<file path="src/rtl/pingpong_bank_buffer_pkg.sv">
// Shared definitions for the multi-bank ping-pong buffer: sizing helper,
// read FSM encoding and default geometry.
package pingpong_bank_buffer_pkg;

  localparam int unsigned DEF_WIDTH     = 8;
  localparam int unsigned DEF_DEPTH     = 4;
  localparam int unsigned DEF_NUM_BANKS = 2;

  typedef enum logic {
    R_IDLE  = 1'b0,
    R_BURST = 1'b1
  } rd_state_e;

  function automatic int unsigned clog2(input int unsigned value);
    int unsigned bits;
    bits = 0;
    for (int unsigned i = 0; i < 32; i++) begin
      if ((32'd1 << i) < value) bits = i + 1;
    end
    return bits;
  endfunction

endpackage

</file>
<file path="src/rtl/pingpong_bank_buffer_bank_mem.sv">
// Banked word storage: one write port, one registered read port, each
// addressed by {bank, word}. Read data holds while no read is issued.
module bank_mem
  import pingpong_bank_buffer_pkg::*;
#(
  parameter  int unsigned WIDTH     = DEF_WIDTH,
  parameter  int unsigned DEPTH     = DEF_DEPTH,
  parameter  int unsigned NUM_BANKS = DEF_NUM_BANKS,
  localparam int unsigned AW        = clog2(DEPTH),
  localparam int unsigned BW        = clog2(NUM_BANKS)
) (
  input  logic             clk,
  input  logic             rst,
  input  logic             wr_en,
  input  logic [BW-1:0]    wr_bank,
  input  logic [AW-1:0]    wr_word,
  input  logic [WIDTH-1:0] wr_data,
  input  logic             rd_en,
  input  logic [BW-1:0]    rd_bank,
  input  logic [AW-1:0]    rd_word,
  output logic [WIDTH-1:0] rd_data
);

  logic [WIDTH-1:0] mem [NUM_BANKS][DEPTH];

  always_ff @(posedge clk) begin
    if (wr_en) mem[wr_bank][wr_word] <= wr_data;
  end

  always_ff @(posedge clk or posedge rst) begin
    if (rst) begin
      rd_data <= '0;
    end else if (rd_en) begin
      rd_data <= mem[rd_bank][rd_word];
    end
  end

endmodule

</file>
<file path="src/rtl/pingpong_bank_buffer.sv">
// NUM_BANKS x DEPTH ping-pong buffer: producer fills banks in order, consumer
// drains only completed banks in fill order with one-cycle read latency.
module pingpong_bank_buffer
  import pingpong_bank_buffer_pkg::*;
#(
  parameter  int unsigned WIDTH     = DEF_WIDTH,
  parameter  int unsigned DEPTH     = DEF_DEPTH,
  parameter  int unsigned NUM_BANKS = DEF_NUM_BANKS,
  localparam int unsigned AW        = clog2(DEPTH),
  localparam int unsigned BW        = clog2(NUM_BANKS)
) (
  input  logic                 clk,
  input  logic                 rst,
  input  logic                 flush,
  input  logic [WIDTH-1:0]     din,
  input  logic                 din_vld,
  input  logic                 read,
  output logic [WIDTH-1:0]     dout,
  output logic                 dout_vld,
  output logic                 dout_last,
  output logic [BW-1:0]        dout_bank,
  output logic [NUM_BANKS-1:0] status_vld,
  output logic                 full,
  output logic                 empty,
  output logic                 wr_error,
  output logic                 rd_error
);

  localparam logic [AW-1:0] LAST_WORD = AW'(DEPTH - 1);
  localparam logic [BW-1:0] LAST_BANK = BW'(NUM_BANKS - 1);

  logic [BW-1:0]        w_bank, r_bank;
  logic [AW-1:0]        w_cnt, r_cnt;
  logic [NUM_BANKS-1:0] status_q, status_nxt;
  rd_state_e            state, state_nxt;

  logic wr_accept, wr_last;
  logic rd_avail, rd_accept, rd_last;

  assign status_vld = status_q;
  assign full       = status_q[w_bank];
  assign empty      = ~|status_q;

  // A bank stays readable for its whole burst, so one availability test
  // covers both the burst start and every word within it.
  always_comb begin
    wr_last   = (w_cnt == LAST_WORD);
    wr_accept = din_vld && !full && !flush;
    rd_last   = (r_cnt == LAST_WORD);
    rd_avail  = status_q[r_bank];
    rd_accept = read && rd_avail && !flush;
  end

  always_comb begin
    state_nxt = state;
    if (flush) begin
      state_nxt = R_IDLE;
    end else begin
      case (state)
        R_IDLE:  if (rd_accept && !rd_last) state_nxt = R_BURST;
        R_BURST: if (rd_accept && rd_last)  state_nxt = R_IDLE;
        default: state_nxt = R_IDLE;
      endcase
    end
  end

  // Writer only completes a bank it found empty and reader only drains a
  // bank it found full, so the set and clear never hit the same bit.
  always_comb begin
    status_nxt = status_q;
    if (flush) begin
      status_nxt = '0;
    end else begin
      if (wr_accept && wr_last) status_nxt[w_bank] = 1'b1;
      if (rd_accept && rd_last) status_nxt[r_bank] = 1'b0;
    end
  end

  always_ff @(posedge clk or posedge rst) begin
    if (rst) begin
      state    <= R_IDLE;
      status_q <= '0;
    end else begin
      state    <= state_nxt;
      status_q <= status_nxt;
    end
  end

  always_ff @(posedge clk or posedge rst) begin
    if (rst) begin
      w_bank    <= '0;
      w_cnt     <= '0;
      r_bank    <= '0;
      r_cnt     <= '0;
      dout_vld  <= 1'b0;
      dout_last <= 1'b0;
      dout_bank <= '0;
      wr_error  <= 1'b0;
      rd_error  <= 1'b0;
    end else if (flush) begin
      w_bank    <= '0;
      w_cnt     <= '0;
      r_bank    <= '0;
      r_cnt     <= '0;
      dout_vld  <= 1'b0;
      dout_last <= 1'b0;
      wr_error  <= 1'b0;
      rd_error  <= 1'b0;
    end else begin
      if (wr_accept) begin
        if (wr_last) begin
          w_cnt  <= '0;
          w_bank <= (w_bank == LAST_BANK) ? '0 : w_bank + 1'b1;
        end else begin
          w_cnt <= w_cnt + 1'b1;
        end
      end
      if (rd_accept) begin
        dout_bank <= r_bank;
        if (rd_last) begin
          r_cnt  <= '0;
          r_bank <= (r_bank == LAST_BANK) ? '0 : r_bank + 1'b1;
        end else begin
          r_cnt <= r_cnt + 1'b1;
        end
      end
      dout_vld  <= rd_accept;
      dout_last <= rd_accept && rd_last;
      wr_error  <= din_vld && full;
      rd_error  <= read && !rd_avail;
    end
  end

  bank_mem #(
    .WIDTH     (WIDTH),
    .DEPTH     (DEPTH),
    .NUM_BANKS (NUM_BANKS)
  ) u_bank_mem (
    .clk     (clk),
    .rst     (rst),
    .wr_en   (wr_accept),
    .wr_bank (w_bank),
    .wr_word (w_cnt),
    .wr_data (din),
    .rd_en   (rd_accept),
    .rd_bank (r_bank),
    .rd_word (r_cnt),
    .rd_data (dout)
  );

endmodule

</file>
<file path="config.mk">
export PLATFORM = ihp-sg13g2
export DESIGN_NAME = pingpong_bank_buffer
export DESIGN_NICKNAME = d
export VERILOG_FILES = /design/src/rtl/pingpong_bank_buffer_pkg.sv /design/src/rtl/pingpong_bank_buffer_bank_mem.sv /design/src/rtl/pingpong_bank_buffer.sv
export SDC_FILE = /design/constraint.sdc
export NUM_CORES = 1
export LEC_CHECK = 0
export BUFFER_PORTS_ARGS = -buffer_cell sg13g2_buf_2
export CAP_MARGIN = 10
export CORE_MARGIN = 20
export CORE_UTILIZATION = 50
export CTS_CLUSTER_DIAMETER = 120
export CTS_CLUSTER_SIZE = 7
export DETAILED_ROUTE_END_ITERATION = 8
export HOLD_SLACK_MARGIN = 0.06
export PLACE_DENSITY_LB_ADDON = 0.05
export SYNTH_ARGS = -nofsm -noshare
export SYNTH_HDL_FRONTEND = slang
export SYNTH_SLANG_ARGS = --single-unit
</file>
<file path="constraint.sdc">
create_clock -name clk -period 1.75 [get_ports clk]
set_clock_uncertainty 0.1 [all_clocks]
set_input_delay 0.35 -clock clk [delete_from_list [all_inputs] [get_ports clk]]
set_output_delay 0.35 -clock clk [all_outputs]
set_load 0.02 [all_outputs]
</file>
# Word level (Yosys, flattened, before mapping)
# Memories as Yosys holds them, arrays and structs flattened.
# Cells that the tools add are included.
dict set report totals {
  ff_bits 21
  ram_bits 64
  elab_cells 91
  mem_count 1
}
# memory words width rd rd_clocked_by_memory_dff wr line
set memory_table {}
lappend memory_table {u_bank_mem.mem 2 32 1 0 1 pingpong_bank_buffer_bank_mem.sv:24} ;# logic [WIDTH-1:0] mem [NUM_BANKS][DEPTH];
dict set report classes {
  add_sub_neg 4
  magnitude_cmp 7
  n_eq_ne 2
  mux 37
  bitwise 6
  n_reduce_logical 23
}
# op n
set ops {}
lappend ops {{$mux W32} 1}
lappend ops {{$mux W8} 3}
lappend ops {{$mux W2} 10}
lappend ops {{$mux W1} 19}
lappend ops {{$bmux W8 S2} 1}
lappend ops {{$demux W8 S2} 1}
lappend ops {{$logic_and A1 B1 Y1} 11}
lappend ops {{$reduce_bool A2 Y1} 4}
lappend ops {{$ge A3 B3 Y1 const B} 2}
lappend ops {{$not A2 Y3} 2}
lappend ops {{$reduce_and A2 Y1} 3}
lappend ops {{$add A2 B1 Y2 const B} 2}
lappend ops {{$eq A2 B2 Y1 const B} 2}
lappend ops {{$logic_not A1 Y1} 4}
lappend ops {{$lt A1 B2 Y1 const B} 2}
lappend ops {{$lt A3 B1 Y1 const B} 1}
lappend ops {{$add A1 B1 Y1 const B} 2}
lappend ops {{$and A2 B2 Y2} 1}
lappend ops {{$demux W1 S1} 2}
lappend ops {{$ge A1 B1 Y1 const B} 2}
lappend ops {{$not A2 Y2} 1}
lappend ops {{$or A2 B2 Y2} 1}
lappend ops {{$reduce_or A2 Y1} 1}
lappend ops {{$not A1 Y1} 1}

# Longest topological paths before layout
# Gate-level depths: netlist (run 1).
dict set report logic_depth {
  word_depth 11
  ltp_mapped 6
}

# By module
# A second synthesis (run 1) with hierarchy kept.
dict set report hier_totals {
  hier_cells 273
  area_unflattened_um2 7264.9
}
# mod n_inst cells_each area_each_um2 seq_area_each_um2
set modules_own_cells {}
lappend modules_own_cells {bank_mem 1 210 6134.5 3527.2}
lappend modules_own_cells {pingpong_bank_buffer 1 63 1130.4 636.9}

# Worst setup path after synthesis (run 1)
# No wires, ideal clock.
dict set report synth_timing {
  kind {input to register}
  from {input flush}
  to {memory u_bank_mem.mem[1][16] in the netlist's numbering}
  arrival_time_ns 1.128
  required_ns 1.528
  path_slack_ns 0.400
  stages 4
  path_cell_list {buf_16 > nand2b_2 > nor4_2 > mux2_1}
}
dict set report synth_between {
  elab_chain_cells 4
}
# item line
set synth_rtl {}
lappend synth_rtl {{start: declaration} pingpong_bank_buffer.sv:14} ;# input logic flush,
lappend synth_rtl {{$logic_not A1 Y1} pingpong_bank_buffer.sv:48} ;# wr_accept = din_vld && !full && !flush;
lappend synth_rtl {{$logic_and A1 B1 Y1} pingpong_bank_buffer.sv:48}
lappend synth_rtl {{$mux W1} pingpong_bank_buffer_bank_mem.sv:27} ;# if (wr_en) mem[wr_bank][wr_word] <= wr_data;
lappend synth_rtl {{$mux W32 (not written as such)} pingpong_bank_buffer_bank_mem.sv:27}
lappend synth_rtl {{end: declaration} pingpong_bank_buffer_bank_mem.sv:24}
# Every way passes these cells.

# Worst setup path after layout (run 1)
dict set report layout_timing {
  from {register w_bank}
  to {output full}
}
dict set report layout_between {
  elab_chain_cells 2
}
# item line
set layout_rtl {}
lappend layout_rtl {{start: declaration} pingpong_bank_buffer.sv:32} ;# logic [BW-1:0] w_bank, r_bank;
lappend layout_rtl {{start signal: assignment} pingpong_bank_buffer.sv:113} ;# w_bank <= (w_bank == LAST_BANK) ? '0 : w_bank + 1'b1;
lappend layout_rtl {{$mux W1 (not written as such) (2 in series)} pingpong_bank_buffer.sv:41} ;# assign full = status_q[w_bank];
lappend layout_rtl {{end: declaration} pingpong_bank_buffer.sv:23} ;# output logic full,
# Every way passes these cells. The select of a mux whose other input is x is not followed.

==> qor.yml, run 1 <==
synth:
  synth_top_area_share_pct: 58.6
  synth_cell_types: 26
  synth-seq-cells: 85
  synth-simple-area-share_pct: 9.83
  muxShareOfSynthArea_pct: 21.1
  ys_seq_area_share_pct: 58.6
  netlist_area_um2: 7100
  synth_compound_area_share_pct: 5.77
  yosys-top-cells-area: "dfrbpq_1, mux2_1, o21ai_1"
  synth_comb_area_leader: "multiplexers"
  yosysTopAreaCell: "dfrbpq_1"
  synth-xor-area-share_pct: 1.02
  synthCells: 313
  ys.warnings.count: 1
  synth_area_per_cell_um2: 22.7
status:
  status: "finished with violations"
  failed_checks: "max-fanout violations"
clock_tree:
  clock-sinks: 85
  postCtsSetupBuffers: 0
  htreeDepth: 4
  clockRootBuffer: "buf_4"
  clkLatencyLatePin_ns: 0.33
  cts_buffers: 17
  cts_hold_buf: 0
  path_clk_slew_ns: 0.04
  cts.path.max_buffers: 2
  cts_resized: 0
  cts_tree: "built"
drt:
  routedWlPerCell_um: 26.4
  viasPerCell: 5.59
  drt-total-wl_mm: 11.7
  drtIter0Drc: 121
  remaining_drc_errors: 0
  vias: 2471
  final_antenna_net_count: 0
  firstDrtPassIters: 4
critical_path:
  r2r-end: "u_bank_mem.rd_data[2]"
  cpMaxStageDelayCell: "dfrbpq_1"
  crit_chain: "mux2_1, buf_2"
  setup.worst_path.end_class: "output port"
  rr_startpoint: "r_bank"
  rr_worst_depth: 5
  path_class: "reg -> out"
  cpPeakStageDelay_ns: 0.25
  r2r_slack_ns: 0.41
  cp-start-kind: "flip-flop"
  path_max_fanout: 6
  required_ns: 1.30
  arrival_ns: 0.94
timing:
  tightestPinTransition_ns: 0.362
  drv_fanout: 1
  period_minus_slack_ns: 1.39
  fin_setup_tns_ns: 0
  whs_ns: 0.127
  setup_violations: 0
  period_share_pct: 79.7
  max_freq_mhz: 717
  finalHoldViolCount: 0
  drv_slew: 0
  maxSlewHeadroom_pct: 85.6
  rsz0062_at_grt: "false"
grt:
  grt-ovfl-total: 0
  track_usage_pct: 6.42
  use_metal3_pct: 10.2
  grt_use_metal4_pct: 0
  use_metal2_pct: 16.1
  grt_max_degree: 17
  antenna_found_initial: 0
  grt_pass1_wl_mm: 18.0
  grt_pass1_vias: 2640
  top_usage_layer: "Metal2"
placed_design:
  dpl_cell_area_um2: 7850
  gp_congestion: 0.511
  portBuffers: 29
  hpwl_mm: 8.32
cells_and_area:
  final-seq-area_um2: 4160
  fin_area_um2: 8300
  drive_gt1_share_pct: 12.9
  fillers: 661
  layout.nets: 446
  insertedDiodeCount: 0
  multi_input_area_um2: 2680
  synthToLayoutAreaGrowth_pct: 16.8
floorplanning:
  dieArea_um2: 25300
  fp-row-count: 30
  die_w_um: 159
  ios: 30
  coreArea_um2: 13400
  start_util_pct: 52.8
  tap_cells: 0
  die_h_um: 159
min_path:
  hold_path_class: "in -> reg"
  hp-start: "din_vld"
  min_to: "wr_error"
  whs_path_depth: 3
run:
  drv_cap: 0
power:
  power_density_nw_per_um2: 569
  ir_drop_mv: 4.11
  p_leak_nw: 371
==> power breakdown <==
| group | switching [mW] | total, mW | internal [mW] |
|---|---|---|---|
| Sequential | 0.0964 | 3.11 | 3.01 |
| Combinational | 0.143 | 0.406 | 0.262 |
| Clock | 0.502 | 1.21 | 0.708 |
==> placed cells by master, fill, tap and decap left out, drive strengths merged <==
cell type	instances
dfrbpq	85
buf	75
mux2	66
tiehi	64
o21ai	40
nand2b	37
inv	17
nand2	12
nor2	10
mux4	8
nor2b	5
a21oi	4
nor4	4
xnor2	3
nand4	3
xor2	2
nor3	2
and2	2
nand3	1
or2	1
a22oi	1
==> sequential cells by signal, summed over array words and instances, names as in the netlist <==
signal	cells
status_vld	2
dout_vld	1
wr_error	1
w_bank	1
r_cnt	2
w_cnt	2
r_bank	1
u_bank_mem.rd_data	8
dout_bank	1
dout_last	1
rd_error	1
u_bank_mem.mem	64
==> logic make-up after synthesis <==
kind of cell	after synthesis
AO/OA/AOI/OAI	45
multiplexers	74
buffers and inverters	26
flip-flops	85
other	1
AND/OR/NAND/NOR	77
XOR/XNOR	5
==> worst max-delay path, delay by kind of cell, from the launching register on <==
family,cells,cell delay (ns)
multiplexers,1,0.24
buffers and inverters,1,0.12
flip-flops,1,0.25
==> worst max-delay path by stage <==
stage	start	end	slack, ns	cells past startpoint
after floorplan	flush	u_bank_mem.mem[1][16]	0.40	4
after global placement	flush	u_bank_mem.mem[0][31]	0.27	6
after detailed placement	flush	u_bank_mem.mem[0][26]	0.23	6
after CTS	w_bank	full	0.35	2
after global routing	status_vld[0]	full	0.30	2
final	w_bank	full	0.36	2
==> layout make-up <==
type / instances / area share, %
clock buffer: 17 / 4.72
timing repair buffer: 58 / 6.06
multi-input combinational: 201 / 32.3
inverter: 6 / 0.394
tie: 64 / 5.60
sequential: 85 / 50.2
clock inverter: 11 / 0.721
==> through the flow <==
stage | total power [mW] | setup slack [ns] | utilization, % | instances
floorplan | 3.43 | 0.400 | - | 376
global placement | 3.53 | 0.271 | 58.4 | 414
detailed placement | 3.54 | 0.226 | 58.4 | 414
CTS | 4.75 | 0.346 | 61.7 | 442
global route | 4.88 | 0.296 | 61.7 | 442
finish | 4.72 | 0.355 | 61.7 | 442
==> routing by layer <==
metal | up-vias | wire [µm] | part of all wire (%)
Metal5 | - | 0 | 0
Metal4 | 0 | 24 | 0.21
Metal3 | 6 | 5150 | 44
Metal2 | 1113 | 6490 | 56
Metal1 | 1352 | - | -
==> Yosys cell counts (all sizes together) <==
| master | n |
|---|---|
| or2 | 1 |
| tiehi | 1 |
| nor2 | 10 |
| nand2b | 37 |
| nor4 | 4 |
| xor2 | 2 |
| mux2 | 66 |
| buf | 20 |
| nor3 | 2 |
| and2 | 2 |
| mux4 | 8 |
| xnor2 | 3 |
| a22oi | 1 |
| dfrbpq | 85 |
| inv | 6 |
| o21ai | 40 |
| a21oi | 4 |
| nand3 | 1 |
| nand4 | 3 |
| nor2b | 5 |
| nand2 | 12 |
Note: power is estimated with default switching activity, not from simulation.
==> inputs of run 2 (changes only) <==
==> constraint.sdc (replaced) <==
create_clock -name clk -period 1.4 [get_ports clk]
set_clock_uncertainty 0.1 [all_clocks]
set_input_delay 0.28 -clock clk [delete_from_list [all_inputs] [get_ports clk]]
set_output_delay 0.28 -clock clk [all_outputs]
set_load 0.02 [all_outputs]
==> qor.yml, run 2 (synthesis results as in run 1) <==
timing:
  period_minus_slack_ns: 1.33
  tightestPinTransition_ns: 0.283  # -0.0789 ns
  finalHoldViolCount: 0  # unchanged
  period_share_pct: 94.9
  rsz0062_at_grt: "true"
  max_freq_mhz: 753
  maxSlewHeadroom_pct: 88.7  # +3.1 points
  worst_slack_ns: 0.0715  # -0.284 ns
  drv_slew: 0  # unchanged
  setup_violations: 0  # unchanged
  drv_fanout: 1  # unchanged
cells_and_area:
  top_register: "u_bank_mem.mem"
  reg_top3: "u_bank_mem.mem (64), u_bank_mem.rd_data (8)"
  largest_reg_flops: 64  # unchanged
  final_cell_mix: "dfrbpq_1, mux2_1, tiehi"
  layout.nets: 451  # +1.1%
  fin_area_um2: 8560  # +3.1%
  insertedDiodeCount: 0  # unchanged
  fin_util_pct: 63.7  # +1.9 points
  synthToLayoutAreaGrowth_pct: 20.5
  final_cells: 447  # +1.1%
  layout_commonest_cell: "dfrbpq_1"
  drive_gt1_share_pct: 17.0  # +4.1 points
floorplanning:
  die_w_um: 159  # unchanged
  tap_cells: 0  # unchanged
  fp-row-count: 30  # unchanged
  dieArea_um2: 25300  # unchanged
  coreArea_um2: 13400  # unchanged
  ios: 30  # unchanged
  start_util_pct: 52.8  # unchanged
  die_h_um: 159  # unchanged
placed_design:
  hpwl_mm: 8.49  # +2.0%
  portBuffers: 29  # unchanged
  dpl_cell_area_um2: 8070  # +2.9%
  dp_slack_ns: -0.0299  # -0.256 ns
  gp_congestion: 0.511  # about the same
  placedCellCount: 418  # +0.97%
grt:
  grt-ovfl-total: 0  # unchanged
  track_usage_pct: 6.40  # -0.015 points
  antenna_found_initial: 0  # unchanged
  grt_pass1_wl_mm: 18.0  # about the same
  grt_pass1_vias: 2652  # +0.45%
  grt_max_degree: 17  # unchanged
critical_path:
  path_delay_family: "buffers and inverters"
  cpMaxStageDelayCell: "dlygate4sd3_1"
  required_ns: 1.52  # +0.22 ns
  cpPeakStageDelay_ns: 0.34  # +0.09 ns
  path_buf_inv: 3  # +2
  r2r_slack_ns: 0.14  # -0.27 ns
  path_max_fanout: 8  # +2
  path_class: "in -> reg"
  cp-start-kind: "input port"
  crit_chain: "dlygate4sd3_1, buf_2, nand2b_2, nor4_1, nor2b_1, buf_8, mux2_1"
  arrival_ns: 1.44  # +0.50 ns
  setup.worst_path.end_class: "flip-flop"
drt:
  route.metal3.wl_mm: 5.02  # -2.6%
  routedWlPerCell_um: 25.7  # -2.7%
  vias: 2547  # +3.1%
  drt-total-wl_mm: 11.5  # -1.6%
  firstDrtPassIters: 4  # unchanged
  viasPerCell: 5.70  # +1.9%
  metal2_length_mm: 6.11  # -5.9%
  final_antenna_net_count: 0  # unchanged
  wl_metal4_um: 349  # +1400%
  remaining_drc_errors: 0  # unchanged
  drtIter0Drc: 147  # +21%
clock_tree:
  path_clk_slew_ns: 0.04  # about the same
  postCtsSetupBuffers: 0  # unchanged
  clkLatencyLatePin_ns: 0.33  # about the same
  cts_buffers: 17  # unchanged
  cts.path.max_buffers: 2  # unchanged
  cts_tree: "built"
  clockRootBuffer: "buf_4"
  clock-sinks: 85  # unchanged
  htreeDepth: 4  # unchanged
power:
  ir_drop_mv: 10.2  # +150%
  power_density_nw_per_um2: 692  # +22%
  power_mw: 5.92  # +25%
  p_leak_nw: 362  # -2.4%
status:
  failed_checks: "max-fanout violations"
  status: "finished with violations"
min_path:
  hold_path_class: "in -> reg"
run:
  drv_cap: 0  # unchanged
run 2: cell count changes in the layout (fill, tap and decap cells not counted):
cell / change
buf_1: -12
buf_8: +10
mux2_1: -1
nor3_2: +1
nor4_2: +1
buf_4: +4
mux2_2: +1
dlygate4sd3_1: +1
buf_2: +2
nor4_1: -1
nor3_1: -1
run 2: final timing paths:
| kind | end | startpoint | cells after the start |
|---|---|---|---|
| setup / recovery | u_bank_mem.mem[0][24] | din_vld | 7 |
| max in group asynchronous | u_bank_mem.rd_data[6] | rst | 3 |
| hold reg to reg | u_bank_mem.rd_data[1] | u_bank_mem.rd_data[1] | 2 |
| setup reg to reg | u_bank_mem.mem[1][30] | w_bank | 5 |
| min in group asynchronous | dout_bank | rst | 2 |
| hold / removal | u_bank_mem.mem[1][17] | din[1] | 2 |
run 2: report_power, final:
| part | internal [mW] | switching [mW] |
|---|---|---|
| Clock | 0.884 | 0.627 |
| Sequential | 3.76 | 0.125 |
| Combinational | 0.341 | 0.180 |
| Total | 4.99 | 0.931 |
run 2: what timing repair did:
action                                  in CTS  in global routing
endpoints found under the setup margin       0                 12
endpoints found under the hold margin        1                  0
hold buffers                                 1                  0
resized for setup                            0                  3
run 2: layout make-up:
class,instances,area (µm²)
fill,633,4880
sequential,85,4160
multi-input combinational,201,2700
timing repair buffer,63,744
tie,64,464
clock buffer,17,392
clock inverter,11,59.9
inverter,6,32.7
run 2: through the flow:
| step | setup TNS, ns | hold slack, ns |
|---|---|---|
| CTS | 0 | 0.0796 |
| floorplan | 0 | 0.183 |
| finish | 0 | 0.0965 |
| detailed placement | -0.123 | 0.176 |
| global route | -0.00877 | 0.0777 |
| global placement | 0 | 0.173 |
run 2: routing by layer:
layer	part of all wire (%)	vias up	global-route usage (%)
Metal1	-	1370	-
Metal2	53	1136	16.4
Metal3	44	41	9.99
Metal4	3.0	0	0
Metal5	0	-	0
==> inputs of run 3 (changes only) <==
--- a/config.mk
+++ b/config.mk
@@ -5,6 +5,7 @@
 export SDC_FILE = /design/constraint.sdc
 export NUM_CORES = 1
 export LEC_CHECK = 0
+export ABC_AREA = 1
 export BUFFER_PORTS_ARGS = -buffer_cell sg13g2_buf_2
 export CAP_MARGIN = 10
 export CORE_MARGIN = 20
==> qor.yml, run 3 <==
min_path:
  hold_path_class: "in -> async"
cells_and_area:
  final-seq-area_um2: 4170  # about the same
  layout.nets: 671  # +49%
  layout_commonest_cell: "nand2_1"
  reg_top3: "u_bank_mem.mem (64), u_bank_mem.rd_data (8)"
  synthToLayoutAreaGrowth_pct: 15.4
  fin_util_pct: 60.4  # -3.3 points
  multi_input_area_um2: 3230  # +20%
  fin_area_um2: 9190  # +7.3%
  largest_reg_flops: 64  # unchanged
  insertedDiodeCount: 0  # unchanged
  final_cell_mix: "nand2_1, dfrbpq_1, nand3_1"
  fillers: 834  # +32%
  drive_gt1_share_pct: 12.0  # -5.0 points
  top_register: "u_bank_mem.mem"
timing:
  setup_violations: 0  # unchanged
  fin_setup_tns_ns: 0  # unchanged
  tightestPinTransition_ns: 0.261  # -0.0219 ns
  worst_slack_ns: 0.0331  # -0.0384 ns
  drv_fanout: 1  # unchanged
  period_share_pct: 97.6  # +2.7 points
  drv_slew: 0  # unchanged
  period_minus_slack_ns: 1.37  # +0.0384 ns
  maxSlewHeadroom_pct: 89.6  # +0.87 points
  rsz0062_at_grt: "false"
  whs_ns: 0.0871  # -0.00936 ns
  finalHoldViolCount: 0  # unchanged
  max_freq_mhz: 732  # -2.8%
clock_tree:
  cts.path.max_buffers: 2  # unchanged
  clock-sinks: 85  # unchanged
  clkLatencyLatePin_ns: 0.34  # about the same
  htreeDepth: 4  # unchanged
  path_clk_slew_ns: 0.03  # about the same
  clockRootBuffer: "buf_4"
  cts_tree: "built"
  cts_buffers: 17  # unchanged
critical_path:
  path_max_fanout: 8  # unchanged
  arrival_ns: 1.48  # +0.04 ns
  cp-start-kind: "input port"
  r2r_slack_ns: 0.09  # -0.05 ns
  setup.worst_path.end_class: "flip-flop"
  path_class: "in -> reg"
  required_ns: 1.52  # about the same
power:
  p_leak_nw: 414  # +15%
  ir_drop_mv: 15.0  # +48%
  power_density_nw_per_um2: 652  # -5.7%
floorplanning:
  ios: 30  # unchanged
  dieArea_um2: 27600  # +8.9%
  tap_cells: 0  # unchanged
  start_util_pct: 52.3  # -0.52 points
  coreArea_um2: 15200  # +13%
  die_h_um: 166  # +4.4%
  fp-row-count: 32  # +6.7%
  die_w_um: 166  # +4.4%
grt:
  grt_pass1_wl_mm: 24.4  # +36%
  use_metal2_pct: 18.5  # +2.2 points
  grt_use_metal4_pct: 0.292  # +0.29 points
  grt_pass1_vias: 3778  # +42%
  grt_max_degree: 17  # unchanged
  track_usage_pct: 7.79  # +1.4 points
  use_metal3_pct: 13.0  # +3.0 points
  grt-ovfl-total: 0  # unchanged
  antenna_found_initial: 0  # unchanged
  top_usage_layer: "Metal2"
placed_design:
  hpwl_mm: 11.7  # +38%
  dpl_cell_area_um2: 8660  # +7.3%
  gp_congestion: 0.514  # +0.53%
  dp_slack_ns: 0.0202  # +0.0501 ns
  portBuffers: 29  # unchanged
synth:
  yosys-top-cells-area: "dfrbpq_1, nand2_1, nand3_1"
  synth.most_common_cell: "nand2_1"
  synth_cell_types: 24  # -7.7%
  synthCells: 525  # +68%
  synth_top_area_share_pct: 52.3  # -6.3 points
  synthFlopType: "dfrbpq_1"
  ys_seq_area_share_pct: 52.3  # -6.3 points
  synthTopCellsByCount: "nand2_1, dfrbpq_1, nand3_1, nor2_1, nand2b_1"
  ys.warnings.count: 1  # unchanged
  synth_area_per_cell_um2: 15.2  # -33%
  synth-seq-cells: 85  # unchanged
  yosysTopAreaCell: "dfrbpq_1"
  netlist_area_um2: 7960  # +12%
drt:
  remaining_drc_errors: 0  # unchanged
  firstDrtPassIters: 4  # unchanged
  vias: 3618  # +42%
  drt-total-wl_mm: 15.6  # +36%
  drtIter0Drc: 205  # +39%
  final_antenna_net_count: 0  # unchanged
  viasPerCell: 5.42  # -4.8%
  routedWlPerCell_um: 23.4  # -9.0%
status:
  status: "finished with violations"
  failed_checks: "max-fanout violations"
run:
  drv_cap: 0  # unchanged
## run 3: cells by family (layout without fill, tap and decap cells)
| group | after synthesis | count (layout) | synth area share [%] |
|---|---|---|---|
| flip-flops | 85 | 85 | 52.3 |
| other | 1 | 64 | 0.0912 |
| AND/OR/NAND/NOR | 366 | 366 | 37.9 |
| AO/OA/AOI/OAI | 23 | 23 | 2.69 |
| buffers and inverters | 50 | 129 | 6.98 |
## run 3: layer usage
| metal | wire length [µm] | share of wire (%) |
|---|---|---|
| Metal5 | 0 | 0 |
| Metal4 | 478 | 3.1 |
| Metal3 | 7200 | 46 |
| Metal2 | 7900 | 51 |
## run 3: final timing paths
| path | to | start | depth (start not counted) |
|---|---|---|---|
| hold reg to reg | u_bank_mem.mem[0][14] | u_bank_mem.mem[0][14] | 2 |
| hold / removal | rd_error | rst | 2 |
| min in group clk | rd_error | flush | 3 |
| setup reg to reg | u_bank_mem.mem[0][5] | status_vld[1] | 8 |
| setup / recovery | u_bank_mem.mem[0][5] | din_vld | 8 |
| max in group asynchronous | w_bank | rst | 3 |
## run 3: per-stage QoR
stage               instances  total power [mW]
global route              667              6.21
detailed placement        634              4.47
finish                    667              5.99
CTS                       667              6.02
floorplan                 588              4.30
global placement          634              4.46
## run 3: where the power goes
part	switching, mW	internal, mW
registers	0.119	3.77
clock network	0.661	0.885
logic	0.296	0.258
## run 3: critical path: stages
cell,delay [ns]
dlygate4sd3_1,0.34
buf_2,0.07
nand2_2,0.12
nor3_2,0.21
buf_4,0.18
nand2_2,0.13
nand2_1,0.08
nand2_1,0.06
## run 3: repair_timing
item	CTS	global route
setup endpoints to repair	1	1
gates resized for setup	0	2
setup buffers	1	0
pin swaps	1	0
endpoints found under the hold margin	3	0
hold buffers	4	0
## run 3: area by class of cell
type | instances | area share, %
Clock buffer | 17 | 4.27
Clock inverter | 11 | 0.652
Inverter | 15 | 1.09
Multi-Input combinational cell | 389 | 35.2
Sequential cell | 85 | 45.3
Tie cell | 64 | 5.06
Timing Repair Buffer | 86 | 8.41
